The PDK used here is ASAP7 with modified .lib files: the timing, capacitance and power values were changed, while the .lef, .gds and wire RC files are unchanged. All results below are for the modified .lib, and differ from what the original PDK gives.

[src/rtl/gpio_debounce.sv]
// Two-flop synchroniser plus tick-based debouncer for board inputs, with
// registered per-bit rise/fall pulses and a combined change flag.
module gpio_debounce #(
  parameter int unsigned      Width       = 14,
  parameter int unsigned      TickCycles  = 30_000,
  parameter int unsigned      StableTicks = 8,
  parameter logic [Width-1:0] ResetValue  = '0
) (
  input  logic             clk_i,
  input  logic             rst_ni,
  input  logic [Width-1:0] pad_i,
  input  logic             bypass_i,
  output logic [Width-1:0] out_o,
  output logic [Width-1:0] rise_o,
  output logic [Width-1:0] fall_o,
  output logic             change_o
);

  localparam int unsigned   PW      = (TickCycles > 1) ? $clog2(TickCycles) : 1;
  localparam int unsigned   CW      = $clog2(StableTicks + 1);
  localparam logic [PW-1:0] TickMax = PW'(TickCycles - 1);
  localparam logic [CW-1:0] CntMax  = CW'(StableTicks - 1);

  logic [Width-1:0] sync1_q, sync2_q;
  logic [PW-1:0]    presc_q;
  logic             tick;
  logic [CW-1:0]    cnt_q [Width];
  logic [CW-1:0]    cnt_d [Width];
  logic [Width-1:0] out_d;

  // Sync flops reset to ResetValue so reset release never looks like an edge.
  always_ff @(posedge clk_i or negedge rst_ni) begin
    if (!rst_ni) begin
      sync1_q <= ResetValue;
      sync2_q <= ResetValue;
    end else begin
      sync1_q <= pad_i;
      sync2_q <= sync1_q;
    end
  end

  assign tick = (presc_q == TickMax);

  always_ff @(posedge clk_i or negedge rst_ni) begin
    if (!rst_ni) begin
      presc_q <= '0;
    end else if (tick) begin
      presc_q <= '0;
    end else begin
      presc_q <= presc_q + PW'(1);
    end
  end

  always_comb begin
    out_d = out_o;
    for (int unsigned i = 0; i < Width; i++) begin
      cnt_d[i] = cnt_q[i];
      if (bypass_i) begin
        cnt_d[i] = '0;
        out_d[i] = sync2_q[i];
      end else if (sync2_q[i] == out_o[i]) begin
        cnt_d[i] = '0;
      end else if (tick) begin
        if (cnt_q[i] == CntMax) begin
          out_d[i] = sync2_q[i];
          cnt_d[i] = '0;
        end else begin
          cnt_d[i] = cnt_q[i] + CW'(1);
        end
      end
    end
  end

  // Edge flags are derived from the next-state value so they line up with
  // the first cycle out_o shows the new level.
  always_ff @(posedge clk_i or negedge rst_ni) begin
    if (!rst_ni) begin
      out_o    <= ResetValue;
      rise_o   <= '0;
      fall_o   <= '0;
      change_o <= 1'b0;
      for (int unsigned i = 0; i < Width; i++) begin
        cnt_q[i] <= '0;
      end
    end else begin
      out_o    <= out_d;
      rise_o   <= ~out_o & out_d;
      fall_o   <= out_o & ~out_d;
      change_o <= |(out_o ^ out_d);
      for (int unsigned i = 0; i < Width; i++) begin
        cnt_q[i] <= cnt_d[i];
      end
    end
  end

endmodule
[config.mk]
export PLATFORM = asap7
export DESIGN_NAME = gpio_debounce
export DESIGN_NICKNAME = d
export VERILOG_FILES = /design/src/rtl/gpio_debounce.sv
export SDC_FILE = /design/constraint.sdc
export NUM_CORES = 1
export LEC_CHECK = 0
export BUFFER_PORTS_ARGS = -buffer_cell BUFx2_ASAP7_75t_R
export CAP_MARGIN = 15
export CORE_ASPECT_RATIO = 0.7
export CORE_UTILIZATION = 50
export CORNER = TC
export DETAILED_ROUTE_END_ITERATION = 16
export PLACE_DENSITY = 0.7
export SYNTH_ARGS = -nofsm -noshare
export SYNTH_HDL_FRONTEND = slang
export SYNTH_SLANG_ARGS = --single-unit
export TC_NLDM_LIB_FILES = /design/modified/asap7sc7p5t_AO_RVT_TT_nldm_211120.lib /design/modified/asap7sc7p5t_INVBUF_RVT_TT_nldm_220122.lib /design/modified/asap7sc7p5t_OA_RVT_TT_nldm_211120.lib /design/modified/asap7sc7p5t_SIMPLE_RVT_TT_nldm_211120.lib /design/modified/asap7sc7p5t_SEQ_RVT_TT_nldm_220123.lib
[constraint.sdc]
# times in ps, capacitances in fF
create_clock -name clk_i -period 570 [get_ports clk_i]
set_input_delay 85.5 -clock clk_i [delete_from_list [all_inputs] [get_ports clk_i]]
set_output_delay 85.5 -clock clk_i [all_outputs]
set_load 2 [all_outputs]
[asap7_excerpts/config.mk]
# From asap7/config.mk (excerpt)
# The design's config.mk overrides what is set with ?=.
export DONT_USE_CELLS          = *x1p*_ASAP7* *xp*_ASAP7*
export DONT_USE_CELLS          += SDF* ICG*
export IO_PLACER_H             ?= M4
export IO_PLACER_V             ?= M5
export MIN_ROUTING_LAYER       ?= M2
export MIN_CLK_ROUTING_LAYER   ?= M4
export MAX_ROUTING_LAYER       ?= M7
[asap7_excerpts/tech.lef]
# From asap7/lef/asap7_tech_1x_201209.lef (excerpt)
LAYER M2
  TYPE ROUTING ;
  DIRECTION HORIZONTAL ;
  WIDTH 0.018 ;
  PITCH 0.045 0.036 ;
END M2
LAYER M3
  TYPE ROUTING ;
  DIRECTION VERTICAL ;
  PITCH 0.036 ;
  WIDTH 0.018 ;
END M3
LAYER M4
  TYPE ROUTING ;
  DIRECTION HORIZONTAL ;
  PITCH 0.048 ;
  WIDTH 0.024 ;
END M4
LAYER M5
  TYPE ROUTING ;
  DIRECTION VERTICAL ;
  PITCH 0.048 ;
  WIDTH 0.024 ;
END M5
LAYER M6
  TYPE ROUTING ;
  DIRECTION HORIZONTAL ;
  PITCH 0.064 ;
  WIDTH 0.032 ;
END M6
LAYER M7
  TYPE ROUTING ;
  DIRECTION VERTICAL ;
  PITCH 0.064 ;
  WIDTH 0.032 ;
  TYPE ROUTING ;
  DIRECTION VERTICAL ;
END M7
# From asap7/lef/asap7sc7p5t_28_R_1x_220121a.lef (excerpt)
SITE asap7sc7p5t
  CLASS CORE ;
  SIZE 0.054 BY 0.270 ;
END asap7sc7p5t
[asap7_excerpts/setRC.tcl]
# From asap7/setRC.tcl (excerpt)
# kohm/um and fF/um, for estimates until the routed wires are extracted.
set_layer_rc -layer M2 -resistance 4.62311E-02 -capacitance 1.84542E-01
set_layer_rc -layer M3 -resistance 3.63251E-02 -capacitance 1.53955E-01
set_layer_rc -layer M4 -resistance 2.03083E-02 -capacitance 1.89434E-01
set_layer_rc -layer M5 -resistance 1.93005E-02 -capacitance 1.71593E-01
set_layer_rc -layer M6 -resistance 1.18619E-02 -capacitance 1.76146E-01
set_layer_rc -layer M7 -resistance 1.25311E-02 -capacitance 1.47030E-01
set_wire_rc -signal -resistance 3.23151E-02 -capacitance 1.73323E-01
set_wire_rc -clock -resistance 5.13971E-02 -capacitance 1.44549E-01
[asap7_excerpts/modified/cells.lib]
/* modified .lib (not the original values) */
/* An excerpt, not the whole library; the values are the modified ones that the flow read. It holds,
   for a selection of cell families, the type with the most total area after synthesis of run 1.
   Some cells of the worst setup path after synthesis of run 1 are included. Some of that path's
   arcs have their delay table, with only the index points near the path's slews and loads. Of an
   arc's conditions, only those that set its delay on the path are kept. Further tables are
   examples, with their first few index points only. All files have the units and conditions of the
   first. Everything else is left out. */
/* /design/modified/asap7sc7p5t_AO_RVT_TT_nldm_211120.lib (modified) */
library (asap7sc7p5t_AO_RVT_TT_nldm_211120) {
  delay_model : table_lookup;
  capacitive_load_unit (1,ff);
  leakage_power_unit : "1pW";
  time_unit : "1ps";
  voltage_unit : "1V";
  nom_voltage : 0.7;
  lu_table_template (delay_template_7x7_x1) {
    variable_1 : input_net_transition;
    variable_2 : total_output_net_capacitance;
  }
  cell (AO21x1_ASAP7_75t_R) {
    area : 0.08748;
    leakage_power () {
      value : 157.733;
    }
    pin (Y) {
      direction : output;
      function : "(A1 * A2) + (B)";
    }
    pin (A1) {
      direction : input;
      capacitance : 0.556025;
      rise_capacitance : 0.556025;
      fall_capacitance : 0.547479;
    }
    pin (A2) {
      direction : input;
      capacitance : 0.57002;
      rise_capacitance : 0.57002;
      fall_capacitance : 0.56961;
    }
    pin (B) {
      direction : input;
      capacitance : 0.570737;
      rise_capacitance : 0.56451;
      fall_capacitance : 0.570737;
    }
  }
  cell (AO33x2_ASAP7_75t_R) {
    area : 0.1458;
    pin (Y) {
      direction : output;
      function : "(A1 * A2 * A3) + (B1 * B2 * B3)";
      timing () {
        related_pin : "B1";
        timing_sense : positive_unate;
        timing_type : combinational;
        when : "(A1 * A2 * !A3 * B2 * B3)";
        cell_rise (delay_template_7x7_x1) {
          index_1 ("10, 20, 40");
          index_2 ("1.44, 2.88");
          values ( \
            "38.4602, 44.3024", \
            "42.3032, 48.1226", \
            "49.7413, 55.5577" \
          );
        }
      }
    }
    pin (A1) {
      direction : input;
      capacitance : 0.492687;
      rise_capacitance : 0.487809;
      fall_capacitance : 0.492687;
    }
    pin (A2) {
      direction : input;
      capacitance : 0.428966;
      rise_capacitance : 0.428966;
      fall_capacitance : 0.426029;
    }
    pin (A3) {
      direction : input;
      capacitance : 0.462165;
      rise_capacitance : 0.462165;
      fall_capacitance : 0.45874;
    }
    pin (B1) {
      direction : input;
      capacitance : 0.525446;
      rise_capacitance : 0.525077;
      fall_capacitance : 0.525446;
    }
    pin (B2) {
      direction : input;
      capacitance : 0.467888;
      rise_capacitance : 0.467888;
      fall_capacitance : 0.460805;
    }
    pin (B3) {
      direction : input;
      capacitance : 0.489034;
      rise_capacitance : 0.489034;
      fall_capacitance : 0.481269;
    }
  }
}
/* /design/modified/asap7sc7p5t_INVBUF_RVT_TT_nldm_220122.lib (modified) */
library (asap7sc7p5t_INVBUF_RVT_TT_nldm_211120) {
  lu_table_template (delay_template_7x7_x1) {
    variable_1 : input_net_transition;
    variable_2 : total_output_net_capacitance;
  }
  power_lut_template (power_template_7x7_x1) {
    variable_1 : input_transition_time;
    variable_2 : total_output_net_capacitance;
  }
  cell (BUFx2_ASAP7_75t_R) {
    area : 0.0729;
    leakage_power () {
      value : 121.419;
    }
    pin (Y) {
      direction : output;
      function : "A";
    }
    pin (A) {
      direction : input;
      capacitance : 0.619764;
      rise_capacitance : 0.619764;
      fall_capacitance : 0.619707;
    }
  }
  cell (BUFx3_ASAP7_75t_R) {
    area : 0.08748;
    pin (Y) {
      direction : output;
      function : "A";
      timing () {
        related_pin : "A";
        timing_sense : positive_unate;
        timing_type : combinational;
        cell_fall (delay_template_7x7_x1) {
          index_1 ("10, 20, 40");
          index_2 ("5.76, 11.52");
          values ( \
            "33.0801, 42.1548", \
            "38.043, 46.8875", \
            "46.8083, 55.9168" \
          );
        }
      }
    }
    pin (A) {
      direction : input;
      capacitance : 0.730324;
      rise_capacitance : 0.730324;
      fall_capacitance : 0.730297;
    }
  }
  cell (INVx1_ASAP7_75t_R) {
    area : 0.04374;
    leakage_power () {
      value : 48.6009;
    }
    pin (Y) {
      direction : output;
      function : "!A";
      timing () {
        related_pin : "A";
        timing_sense : negative_unate;
        timing_type : combinational;
        cell_rise (delay_template_7x7_x1) {
          index_1 ("5, 10, 20");
          index_2 ("0.72, 1.44, 2.88");
          values ( \
            "9.80815, 13.9746, 22.1172", \
            "12.3531, 16.4946, 24.5843", \
            "16.4623, 21.6814, 30.0537" \
          );
        }
      }
      internal_power () {
        related_pin : "A";
        rise_power (power_template_7x7_x1) {
          index_1 ("5, 10");
          index_2 ("0.72, 1.44");
          values ( \
            "0.177501, 0.182145", \
            "0.169706, 0.174087" \
          );
        }
      }
    }
    pin (A) {
      direction : input;
      capacitance : 0.539337;
      rise_capacitance : 0.539337;
      fall_capacitance : 0.539093;
    }
  }
}
/* /design/modified/asap7sc7p5t_OA_RVT_TT_nldm_211120.lib (modified) */
library (asap7sc7p5t_OA_RVT_TT_nldm_211120) {
  lu_table_template (delay_template_7x7_x1) {
    variable_1 : input_net_transition;
    variable_2 : total_output_net_capacitance;
  }
  cell (OAI21x1_ASAP7_75t_R) {
    area : 0.11664;
    leakage_power () {
      value : 116.271;
    }
    pin (Y) {
      direction : output;
      function : "(!A1 * !A2) + (!B)";
      timing () {
        related_pin : "A1";
        timing_sense : negative_unate;
        timing_type : combinational;
        cell_rise (delay_template_7x7_x1) {
          index_1 ("5, 10, 20");
          index_2 ("0.72, 1.44");
          values ( \
            "13.2244, 16.8722", \
            "15.1662, 18.8506", \
            "19.1939, 23.0694" \
          );
        }
      }
    }
    pin (A1) {
      direction : input;
      capacitance : 1.05678;
      rise_capacitance : 1.05678;
      fall_capacitance : 1.0422;
    }
    pin (A2) {
      direction : input;
      capacitance : 0.904872;
      rise_capacitance : 0.904872;
      fall_capacitance : 0.904801;
    }
    pin (B) {
      direction : input;
      capacitance : 1.18816;
      rise_capacitance : 1.18612;
      fall_capacitance : 1.18816;
    }
  }
}
/* /design/modified/asap7sc7p5t_SIMPLE_RVT_TT_nldm_211120.lib (modified) */
library (asap7sc7p5t_SIMPLE_RVT_TT_nldm_211120) {
  lu_table_template (delay_template_7x7_x1) {
    variable_1 : input_net_transition;
    variable_2 : total_output_net_capacitance;
  }
  power_lut_template (power_template_7x7_x1) {
    variable_1 : input_transition_time;
    variable_2 : total_output_net_capacitance;
  }
  cell (AND2x2_ASAP7_75t_R) {
    area : 0.08748;
    leakage_power () {
      value : 173.752;
    }
    pin (Y) {
      direction : output;
      function : "(A * B)";
      timing () {
        related_pin : "A";
        timing_sense : positive_unate;
        timing_type : combinational;
        cell_rise (delay_template_7x7_x1) {
          index_1 ("5, 10");
          index_2 ("1.44, 2.88");
          values ( \
            "18.6405, 22.0778", \
            "19.8025, 23.2294" \
          );
        }
      }
    }
    pin (A) {
      direction : input;
      capacitance : 0.405994;
      rise_capacitance : 0.405994;
      fall_capacitance : 0.394887;
    }
    pin (B) {
      direction : input;
      capacitance : 0.44211;
      rise_capacitance : 0.441861;
      fall_capacitance : 0.44211;
    }
  }
  cell (NAND2x1_ASAP7_75t_R) {
    area : 0.08748;
    leakage_power () {
      value : 133.204;
    }
    pin (Y) {
      direction : output;
      function : "(!A) + (!B)";
      timing () {
        related_pin : "B";
        timing_sense : negative_unate;
        timing_type : combinational;
        cell_rise (delay_template_7x7_x1) {
          index_1 ("40, 80");
          index_2 ("1.44, 2.88, 5.76");
          values ( \
            "21.3867, 28.3919, 39.7254", \
            "29.1617, 38.6517, 53.0884" \
          );
        }
      }
    }
    pin (A) {
      direction : input;
      capacitance : 1.0892;
      rise_capacitance : 1.0892;
      fall_capacitance : 1.04937;
    }
    pin (B) {
      direction : input;
      capacitance : 1.08936;
      rise_capacitance : 1.08773;
      fall_capacitance : 1.08936;
    }
  }
  cell (NOR2x1_ASAP7_75t_R) {
    area : 0.08748;
    leakage_power () {
      value : 60.7265;
    }
    pin (Y) {
      direction : output;
      function : "(!A * !B)";
      timing () {
        related_pin : "A";
        timing_sense : negative_unate;
        timing_type : combinational;
        cell_rise (delay_template_7x7_x1) {
          index_1 ("5, 10, 20");
          index_2 ("0.72, 1.44, 2.88");
          values ( \
            "8.16661, 10.6354, 15.4988", \
            "9.48967, 11.9779, 16.8667", \
            "11.5903, 14.3591, 19.2741" \
          );
        }
      }
    }
    pin (A) {
      direction : input;
      capacitance : 1.11151;
      rise_capacitance : 1.06975;
      fall_capacitance : 1.11151;
    }
    pin (B) {
      direction : input;
      capacitance : 1.12907;
      rise_capacitance : 1.12907;
      fall_capacitance : 1.12633;
    }
  }
  cell (OR3x1_ASAP7_75t_R) {
    area : 0.08748;
    leakage_power () {
      value : 93.8472;
    }
    pin (Y) {
      direction : output;
      function : "(A) + (B) + (C)";
    }
    pin (A) {
      direction : input;
      capacitance : 0.609254;
      rise_capacitance : 0.609254;
      fall_capacitance : 0.607094;
    }
    pin (B) {
      direction : input;
      capacitance : 0.569654;
      rise_capacitance : 0.557995;
      fall_capacitance : 0.569654;
    }
    pin (C) {
      direction : input;
      capacitance : 0.569948;
      rise_capacitance : 0.557202;
      fall_capacitance : 0.569948;
    }
  }
  cell (OR4x2_ASAP7_75t_R) {
    area : 0.11664;
    pin (Y) {
      direction : output;
      function : "(A) + (B) + (C) + (D)";
      timing () {
        related_pin : "D";
        timing_sense : positive_unate;
        timing_type : combinational;
        cell_fall (delay_template_7x7_x1) {
          index_1 ("40, 80");
          index_2 ("1.44, 2.88, 5.76, 11.52");
          values ( \
            "78.0801, 85.1987, 96.3714, 114.524", \
            "86.5235, 93.7767, 105.14, 123.273" \
          );
        }
      }
    }
    pin (A) {
      direction : input;
      capacitance : 0.61208;
      rise_capacitance : 0.61208;
      fall_capacitance : 0.611034;
    }
    pin (B) {
      direction : input;
      capacitance : 0.568124;
      rise_capacitance : 0.556054;
      fall_capacitance : 0.568124;
    }
    pin (C) {
      direction : input;
      capacitance : 0.564774;
      rise_capacitance : 0.553053;
      fall_capacitance : 0.564774;
    }
    pin (D) {
      direction : input;
      capacitance : 0.58271;
      rise_capacitance : 0.570038;
      fall_capacitance : 0.58271;
    }
  }
  cell (OR5x1_ASAP7_75t_R) {
    area : 0.11664;
    pin (Y) {
      direction : output;
      function : "(A) + (B) + (C) + (D) + (E)";
      timing () {
        related_pin : "B";
        timing_sense : positive_unate;
        timing_type : combinational;
        cell_fall (delay_template_7x7_x1) {
          index_1 ("20, 40, 80");
          index_2 ("1.44, 2.88");
          values ( \
            "72.5027, 83.447", \
            "79.0345, 89.9696", \
            "90.9991, 102.348" \
          );
        }
      }
    }
    pin (A) {
      direction : input;
      capacitance : 0.532161;
      rise_capacitance : 0.532161;
      fall_capacitance : 0.530756;
    }
    pin (B) {
      direction : input;
      capacitance : 0.483757;
      rise_capacitance : 0.471901;
      fall_capacitance : 0.483757;
    }
    pin (C) {
      direction : input;
      capacitance : 0.482046;
      rise_capacitance : 0.46985;
      fall_capacitance : 0.482046;
    }
    pin (D) {
      direction : input;
      capacitance : 0.482695;
      rise_capacitance : 0.470752;
      fall_capacitance : 0.482695;
    }
    pin (E) {
      direction : input;
      capacitance : 0.521122;
      rise_capacitance : 0.508314;
      fall_capacitance : 0.521122;
    }
  }
  cell (TIEHIx1_ASAP7_75t_R) {
    area : 0.04374;
    leakage_power () {
      value : 0.964516;
    }
    pin (H) {
      direction : output;
      function : "1";
    }
  }
  cell (XOR2x2_ASAP7_75t_R) {
    area : 0.16038;
    leakage_power () {
      value : 320.655;
    }
    pin (Y) {
      direction : output;
      function : "(A * !B) + (!A * B)";
      timing () {
        related_pin : "A";
        timing_sense : positive_unate;
        timing_type : combinational;
        when : "!B";
        cell_rise (delay_template_7x7_x1) {
          index_1 ("5, 10");
          index_2 ("1.44, 2.88");
          values ( \
            "24.4132, 28.5535", \
            "25.6916, 29.8292" \
          );
        }
      }
      internal_power () {
        related_pin : "B";
        when : "!A";
        rise_power (power_template_7x7_x1) {
          index_1 ("5, 10");
          index_2 ("1.44, 2.88");
          values ( \
            "0.205981, 0.212423", \
            "0.203066, 0.209864" \
          );
        }
      }
    }
    pin (A) {
      direction : input;
      capacitance : 0.84717;
      rise_capacitance : 0.772015;
      fall_capacitance : 0.84717;
    }
    pin (B) {
      direction : input;
      capacitance : 0.894269;
      rise_capacitance : 0.894269;
      fall_capacitance : 0.88719;
    }
  }
}
/* /design/modified/asap7sc7p5t_SEQ_RVT_TT_nldm_220123.lib (modified) */
library (asap7sc7p5t_SEQ_RVT_TT_nldm_220123) {
  lu_table_template (delay_template_7x7) {
    variable_1 : input_net_transition;
    variable_2 : total_output_net_capacitance;
  }
  power_lut_template (passive_power_template_7x1) {
    variable_1 : input_transition_time;
  }
  cell (DFFASRHQNx1_ASAP7_75t_R) {
    area : 0.37908;
    leakage_power () {
      value : 285.669;
    }
    pin (QN) {
      direction : output;
      function : "IQN";
      timing () {
        related_pin : "CLK";
        timing_sense : non_unate;
        timing_type : rising_edge;
        cell_fall (delay_template_7x7) {
          index_1 ("5, 10");
          index_2 ("2.88, 5.76");
          values ( \
            "59.1502, 70.9679", \
            "60.672, 72.4896" \
          );
        }
      }
    }
    pin (CLK) {
      direction : input;
      capacitance : 0.490673;
      rise_capacitance : 0.490673;
      fall_capacitance : 0.488762;
      internal_power () {
        when : "(!D * !RESETN * !SETN * !QN)";
        rise_power (passive_power_template_7x1) {
          index_1 ("5, 10");
          values ( \
            "0.288375, 0.285237" \
          );
        }
      }
    }
    pin (D) {
      direction : input;
      capacitance : 0.59538;
      rise_capacitance : 0.59538;
      fall_capacitance : 0.59228;
    }
    pin (RESETN) {
      direction : input;
      capacitance : 0.784177;
      rise_capacitance : 0.784177;
      fall_capacitance : 0.781563;
    }
    pin (SETN) {
      direction : input;
      capacitance : 1.14422;
      rise_capacitance : 1.14187;
      fall_capacitance : 1.14422;
    }
    ff (IQN,IQNN) {
      clear : "!SETN";
      clocked_on : "CLK";
      next_state : "!D";
      preset : "!RESETN";
    }
  }
}
Results with the modified .lib:
# The excerpt's cells in the synthesized netlist of run 1
[synth_cell_usage] cell_type="DFFASRHQNx1" n=142 total_area_um2=53.829
[synth_cell_usage] cell_type="INVx1" n=106 total_area_um2=4.636
[synth_cell_usage] cell_type="XOR2x2" n=23 total_area_um2=3.689
[synth_cell_usage] cell_type="NAND2x1" n=39 total_area_um2=3.412
[synth_cell_usage] cell_type="AND2x2" n=35 total_area_um2=3.062
[synth_cell_usage] cell_type="OR3x1" n=31 total_area_um2=2.712
[synth_cell_usage] cell_type="BUFx2" n=32 total_area_um2=2.333
[synth_cell_usage] cell_type="OAI21x1" n=20 total_area_um2=2.333
[synth_cell_usage] cell_type="AO21x1" n=25 total_area_um2=2.187
[synth_cell_usage] cell_type="OR5x1" n=16 total_area_um2=1.866
[synth_cell_usage] cell_type="NOR2x1" n=3 total_area_um2=0.262
[synth_cell_usage] cell_type="BUFx3" n=2 total_area_um2=0.175
[synth_cell_usage] cell_type="AO33x2" n=1 total_area_um2=0.146
[synth_cell_usage] cell_type="OR4x2" n=1 total_area_um2=0.117
[synth_cell_usage] cell_type="TIEHIx1" n=1 total_area_um2=0.044
[synth_cell_usage] cell_type="other types (14)" n=107 total_area_um2=11.810
[synth_cell_usage] cell_type="total" n=584 total_area_um2=92.612

# Cell delays on the worst setup path before layout of run 1
# No wires, ideal clock.
[synth_path_start] kind="register -> register" launch_clk_at_ps=0.0
[synth_arcs] cell_type="DFFASRHQNx1" pins="CLK -> QN" edge_in_out="rise -> fall" in_slew_ps=0.0 output_load_fF=3.70 cell_delay_ps=61.0
[synth_arcs] cell_type="OR4x1" pins="A -> Y" edge_in_out="fall -> fall" in_slew_ps=38.2 output_load_fF=3.31 cell_delay_ps=79.0
[synth_arcs] cell_type="OR4x2" pins="D -> Y" edge_in_out="fall -> fall" in_slew_ps=47.8 output_load_fF=3.27 cell_delay_ps=88.4
[synth_arcs] cell_type="BUFx3" pins="A -> Y" edge_in_out="fall -> fall" in_slew_ps=36.4 output_load_fF=5.98 cell_delay_ps=45.6
[synth_arcs] cell_type="OR5x1" pins="B -> Y" edge_in_out="fall -> fall" in_slew_ps=25.3 output_load_fF=2.23 cell_delay_ps=80.2
[synth_arcs] cell_type="NAND2x1" pins="B -> Y" edge_in_out="fall -> rise" in_slew_ps=40.9 output_load_fF=1.54 cell_delay_ps=22.1
[synth_arcs] cell_type="AO33x2" pins="B1 -> Y" edge_in_out="rise -> rise" in_slew_ps=28.4 output_load_fF=0.47 cell_delay_ps=41.5
[synth_arcs] cell_type="OR5x1" pins="C -> Y" edge_in_out="rise -> rise" in_slew_ps=15.6 output_load_fF=0.47 cell_delay_ps=31.3
[synth_arcs] cell_type="OR5x2" pins="C -> Y" edge_in_out="rise -> rise" in_slew_ps=14.2 output_load_fF=0.60 cell_delay_ps=33.5
[synth_capture] t_arrival_ps=482.6 required_time_ps=550.6 path_slack_ps=68.0

Results with the modified .lib:
==> reports/metrics.yaml, run 1 <==
setup_path:
  crit_slowest_cell: "OR4x2"
  r2r-end: "change_o"
  crit_fanout: 15
  slowest_delay_ps: 120
  critPathBufInv: 0
  r2r-start: "presc_q[0]"
  path_class: "reg2reg"
  cpMostUsedCell: "OR5x1"
  crit_required_ps: 676
  crit_chain: "OR4x1 > OR4x2 > OR5x1 > NAND2x1 > AO33x2 > OR5x1 > OR5x2"
  reg2reg_slack_ps: 21
  critPathLaunchType: "flip-flop"
  r2r.worst_path.cells: 7
  worstPathArrival_ps: 654
  worst_setup_path_end_kind: "flip-flop"
  cp_top_family: "simple AND/OR/NAND/NOR gates"
logic_synthesis:
  yosys_warnings: 1
  ys_seq_area_share_pct: 58.1
  syn_avg_cell_area_um2: 0.159
  synthCells: 584
  ys_top_cells_by_area: "DFFASRHQNx1 58%, INVx1 5.0%, XOR2x2 4.0%"
  async_reset_ff_share_pct: 100
  syn_area_um2: 92.6
  synth-seq-cells: 142
  ys_types: 29
  synth_ff_type: "DFFASRHQNx1"
  yosysTopAreaCellShare_pct: 58.1
  synth_top_area_cell: "DFFASRHQNx1"
layout:
  drive_gt1_share_pct: 28.7
  fin_cells: 900
  postLayoutCoreUtil_pct: 61.9
  nNetsFinal: 824
  areaGrowthSynthToFinish_pct: 19.8
  diodes: 0
  nFillCells: 920
pwr:
  clockPowerShare_pct: 59.0
  leakagePower_nw: 76.5
  finalPower_mw: 0.712
  peakVddDrop_mv: 3.48
  power_switching_share_pct: 22.4
  seq_power_share_pct: 30.8
  p_int_mw: 0.552
  p_sw_mw: 0.160
  p_comb_share_pct: 10.2
  powerDensity_nw_per_um2: 6410
grt:
  gr-total-overflow: 0
  grt_max_degree: 55
  grt_pass1_wl_um: 2740
  gr-usage-all-layers_pct: 8.67
  grt_pass1_vias: 5598
die:
  die_width_um: 18.3
  rows: 41
  die_area_um2: 245
  die_h_um: 13.4
  coreArea_um2: 179
  io_pins: 60
  start_util_pct: 51.6
placement:
  post-place-cells: 841
  dpl.hpwl_um: 1220
  io_buffers: 59
  gp_congestion: 0.572
route:
  viasPerCell: 6.62
  totalWireLength_um: 1670
  routed.top_layer: "M5"
  m2_length_um: 634
  route.m3.wl_um: 838
  drt_iter0_markers: 119
  vias: 5960
  drc: 0
  ant_nets: 0
  wl_per_cell_um: 1.85
  wl_m4_um: 147
  firstDrtPassIters: 3
timing:
  finalHoldViolations: 0
  worstMarginPinSlew_ps: 181
  max_freq_mhz: 1820
  setup_viol: 0
  finalSetupTns_ps: 0
  rsz0062_at_grt: "false"
  slew-limit-headroom_pct: 43.4
  fin_crit_ps: 549
  fin_skew_ps: 7.93
  whs_ps: 6.32
  post-route-period-util_pct: 96.2
  drv_slew: 0
run_status:
  status: "finished clean"
clock_tree:
  clock-sinks: 142
  cts_buffers: 17
  clk-insertion-delay-late_ps: 126
  post_cts_resized: 0
  cts_root_buf: "BUFx4"
  path_clk_slew_ps: 22
  cts_tree: "done"
  htree_num_levels: 4
  clockBufferDepth: 2
run:
  max_cap_viol_count: 0
hold_path:
  min_path_type: "in2async"
[per-layer routing]
layer	global-route usage, %	vias up
M1	-	2171
M2	20.2	3377
M3	17.3	357
M4	2.41	55
M5	2.80	0
M6	0	0
M7	0	-
[cells in the final DEF, fill, tap and decap left out]
cell type | Yosys | routed
BUFx10 | 0 | 16
AO32x1 | 1 | 1
NOR2x1 | 3 | 3
BUFx6f | 0 | 2
AND3x1 | 33 | 33
BUFx8 | 0 | 6
OR4x2 | 1 | 1
OA21x2 | 14 | 14
DFFASRHQNx1 | 142 | 142
BUFx3 | 2 | 7
NAND3x1 | 1 | 1
OR5x2 | 1 | 1
OR2x2 | 5 | 5
AO22x1 | 1 | 1
AOI21x1 | 11 | 11
INVx1 | 106 | 107
AO21x1 | 25 | 25
BUFx4 | 0 | 1
OR5x1 | 16 | 16
BUFx5 | 0 | 1
NAND2x1 | 39 | 39
XOR2x2 | 23 | 23
NOR3x1 | 1 | 1
AND4x1 | 2 | 2
AO33x2 | 1 | 1
OR4x1 | 7 | 7
TIEHIx1 | 1 | 142
INVx5 | 0 | 1
INVx4 | 0 | 3
INVx3 | 0 | 1
INVx2 | 0 | 1
AND2x2 | 35 | 35
BUFx2 | 32 | 87
AND5x1 | 1 | 1
XNOR2x2 | 15 | 15
OAI21x1 | 20 | 20
OA211x2 | 14 | 14
OR3x1 | 31 | 31
[power by group through the flow]
| stage | Clock, mW | Combinational [mW] | Sequential (mW) |
|---|---|---|---|
| detailed placement | 0 | 0.0668 | 0.226 |
| floorplan | 0 | 0.0435 | 0.225 |
| CTS | 0.423 | 0.0725 | 0.219 |
| finish | 0.420 | 0.0726 | 0.219 |
| global placement | 0 | 0.0663 | 0.225 |
| global route | 0.434 | 0.0765 | 0.220 |
[worst max-delay path by stage]
stage,depth (start not counted),startpoint,to,slack [ps]
after global routing,7,presc_q[0],change_o,8
after floorplan,8,presc_q[0],change_o,68
after detailed placement,7,presc_q[0],change_o,33
after global placement,7,presc_q[0],change_o,43
final,7,presc_q[0],change_o,21
after CTS,7,presc_q[0],change_o,26
[worst reg2reg max path, delay by kind of cell (launching register included)]
| family | cells | stage delay [ps] |
|---|---|---|
| compound gates | 1 | 47 |
| flops | 1 | 70 |
| simple gates | 6 | 413 |
[synthesized netlist by cell type (15+ instances only)]
cell type,n
BUFx2,32
INVx1,106
XOR2x2,23
AO21x1,25
DFFASRHQNx1,142
AND2x2,35
OR3x1,31
AND3x1,33
XNOR2x2,15
NAND2x1,39
OR5x1,16
OAI21x1,20
[layout make-up]
class / instances / area (um^2) / share of cell area, %
inverters: 106 / 4.65 / 4.19
multi-input cells: 301 / 31.6 / 28.5
clock buffers: 23 / 4.42 / 3.98
flip-flops and latches: 142 / 53.8 / 48.5
tie cells: 142 / 6.21 / 5.60
well taps: 82 / 2.39 / 2.15
repair buffers: 97 / 7.36 / 6.63
clock inverters: 7 / 0.525 / 0.473
[cell families (layout without fill, tap and decap cells)]
kind of cell              Yosys count  in the layout  synth area share, %
xor gates and xnor gates           38             38                 6.58
AOI/OAI and AO/OA                  87             87                 10.0
other                               1            142               0.0472
buffers and inverters             140            233                 7.71
DFF                               142            142                 58.1
and+or+nand+nor                   176            176                 17.5
[sequential cells by signal, summed over array words and instances, names as in the netlist]
signal    flops
sync1_q      14
change_o      1
cnt_q        56
fall_o       14
out_o        14
rise_o       14
sync2_q      14
presc_q      15
[per-stage QoR]
stage                     area, um^2  setup WS [ps]
after floorplan                 98.8           68.0
after global placement           104           42.7
after detailed placement         104           32.9
after CTS                        111           25.7
after global routing             111           8.40
final                            111           21.4
[what timing repair did]
item | in CTS | in global routing
setup buffers | 0 | 0
hold buffers | 29 | 0
hold endpoints to repair | 32 | 0
(Power assumes the default switching activity.)
==> run 2, diff against run 1 <==
PLACE_DENSITY = 0.73   (was 0.7)
clock period = 440 ps   (was 570 ps; I/O delays follow)
Results with the modified .lib:
==> reports/metrics.yaml, run 2 (same netlist as run 1, synthesis figures left out) <==
route:
  wl_per_cell_um: 1.92  # +3.4%
  firstDrtPassIters: 4  # +1
  vias: 6335  # +6.3%
  drc: 0  # unchanged
  drt_iter0_markers: 193  # +62%
  ant_nets: 0  # unchanged
  viasPerCell: 6.50  # -1.8%
  totalWireLength_um: 1870  # +12%
placement:
  post-place-cells: 881  # +4.8%
  gp_congestion: 0.596  # +4.2%
  dpl.hpwl_um: 1310  # +7.4%
  io_buffers: 59  # unchanged
pwr:
  leakagePower_nw: 90.2  # +18%
  finalPower_mw: 0.883  # +24%
  powerDensity_nw_per_um2: 7460  # +16%
  clockPowerShare_pct: 56.2  # -2.8 points
  p_comb_share_pct: 11.7  # +1.5 points
  peakVddDrop_mv: 5.08  # +46%
  seq_power_share_pct: 32.2  # +1.4 points
  p_int_mw: 0.654  # +19%
  p_sw_mw: 0.228  # +43%
  power_switching_share_pct: 25.9  # +3.4 points
run_status:
  status: "finished with violations"
  failed_checks: "negative setup slack"
setup_path:
  critPathLaunchType: "flip-flop"
  crit_required_ps: 549  # -127 ps
  worstPathArrival_ps: 595  # -60 ps
  path_class: "reg2reg"
  worst_setup_path_end_kind: "flip-flop"
  crit_fanout: 7  # -8
die:
  die_area_um2: 245  # unchanged
  die_width_um: 18.3  # unchanged
  die_h_um: 13.4  # unchanged
  io_pins: 60  # unchanged
  start_util_pct: 51.6  # unchanged
  rows: 41  # unchanged
  coreArea_um2: 179  # unchanged
timing:
  rsz0062_at_grt: "true"
  drv_slew: 0  # unchanged
  fin_crit_ps: 486  # -62.9 ps
  post-route-period-util_pct: 110  # +14 points
  whs_ps: 10.2  # +3.84 ps
  slew-limit-headroom_pct: 34.4  # -9.0 points
  max_freq_mhz: 2060  # +13%
  worstMarginPinSlew_ps: 210  # +28.8 ps
  setup_slack_ps: -45.7  # -67.1 ps
  fin_skew_ps: 9.17  # +1.24 ps
  finalHoldViolations: 0  # unchanged
  setup_viol: 49  # +49
layout:
  multi_input_area_um2: 31.9  # +0.92%
  diodes: 0  # unchanged
  drive_gt1_share_pct: 35.0  # +6.2 points
  largest-register: "cnt_q"
  fin_cells: 974  # +8.2%
  layout_common_cells: "142 x DFFASRHQNx1, 142 x TIEHIx1, 104 x INVx1, 103 x BUFx2, 50 x BUFx3"
  nFillCells: 883  # -4.0%
  areaGrowthSynthToFinish_pct: 27.9
  seqCellArea_um2: 53.8  # unchanged
  largest_registers: "cnt_q (56), presc_q (15)"
  nNetsFinal: 896  # +8.7%
  largest_register_ffs: 56  # unchanged
clock_tree:
  clock-sinks: 142  # unchanged
  cts_buffers: 17  # unchanged
  clockBufferDepth: 2  # unchanged
  htree_num_levels: 4  # unchanged
  clk-insertion-delay-late_ps: 129  # +2 ps
  cts_tree: "done"
  cts_root_buf: "BUFx4"
  path_clk_slew_ps: 23  # about the same
grt:
  grt_pass1_wl_um: 2990  # +9.3%
  gr-total-overflow: 0  # unchanged
  use_m3_pct: 19.1  # +1.8 points
  grt_util_m2_pct: 23.0  # +2.8 points
  gr-usage-all-layers_pct: 9.64  # +0.97 points
  grt_max_degree: 55  # unchanged
  grt.m4_usage_pct: 2.52  # +0.11 points
  grt_pass1_vias: 5933  # +6.0%
  grt_busiest_layer: "M2"
run:
  max_cap_viol_count: 0  # unchanged
hold_path:
  min_path_type: "in2async"
## run 2: cell types whose count changed in the layout (fill, tap and decap cells not counted), moves of 3 or more
cell / previous run / this run
BUFx2: 87 / 103
BUFx6f: 2 / 12
AND2x4: 0 / 3
INVx3: 1 / 4
INVx1: 107 / 104
AND2x2: 35 / 32
BUFx3: 7 / 50
BUFx8: 6 / 0
## run 2: area by class of cell
class                      count  area share, %
clock inverter                15           1.50
inverter                     106           3.95
clock buffer                  17           2.84
multi-input combinational    302           26.9
tie                          142           5.25
timing repair buffer         168           12.1
tap                           82           2.02
sequential                   142           45.5
## run 2: timing repair
| item | 4_1_cts | 5_1_grt |
|---|---|---|
| endpoints found under the hold margin | 72 | 0 |
| endpoints found under the setup margin | 47 | 66 |
| hold buffers | 45 | 0 |
| cloned | 4 | 0 |
| gates resized for setup | 14 | 11 |
| setup buffers | 6 | 7 |
| pin swaps | 19 | 14 |
## run 2: critical path, stage by stage (launching register included)
cell         delay, ps
DFFASRHQNx1         57
OR4x1               73
BUFx3               38
OR4x2               82
OR3x1               65
BUFx3               42
OR3x1               51
XOR2x2              40
AND2x2              18
## run 2: metrics by stage
stage	worst slack [ps]	instance area, um^2	TNS [ps]	util (%)
after floorplan	-53.1	99.0	-593	-
after global placement	-34.0	107	-506	59.9
after detailed placement	-41.0	107	-663	59.9
after CTS	-44.2	117	-1320	65.4
after global routing	-57.4	118	-2005	66.0
final	-45.7	118	-1315	66.0
## run 2: power groups by stage
stage	sequential (mW)	combinational (mW)	clock, mW
floorplan	0.291	0.0563	0
global placement	0.292	0.0899	0
detailed placement	0.292	0.0909	0
CTS	0.284	0.102	0.499
global route	0.285	0.108	0.513
finish	0.284	0.103	0.496
## run 2: final timing paths
| kind | start | slack [ps] | cells past startpoint | end |
|---|---|---|---|---|
| worst max-delay path | presc_q[3] | -46 | 8 | cnt_q[34] |
| worst min-delay path | rst_ni | 10 | 3 | cnt_q[21] |
| worst max register to register | presc_q[3] | -46 | 8 | cnt_q[34] |
| worst min register to register | sync1_q[2] | 39 | 1 | sync2_q[2] |
| max in group asynchronous | rst_ni | 288 | 4 | rise_o[5] |
| min in group clk_i | pad_i[4] | 17 | 4 | sync1_q[4] |
## run 2: metal layers
metal	share of wire, %	routed length (um)
M6	0	0
M2	36	668
M7	0	0
M5	2.7	50
M4	12	224
M3	49	923
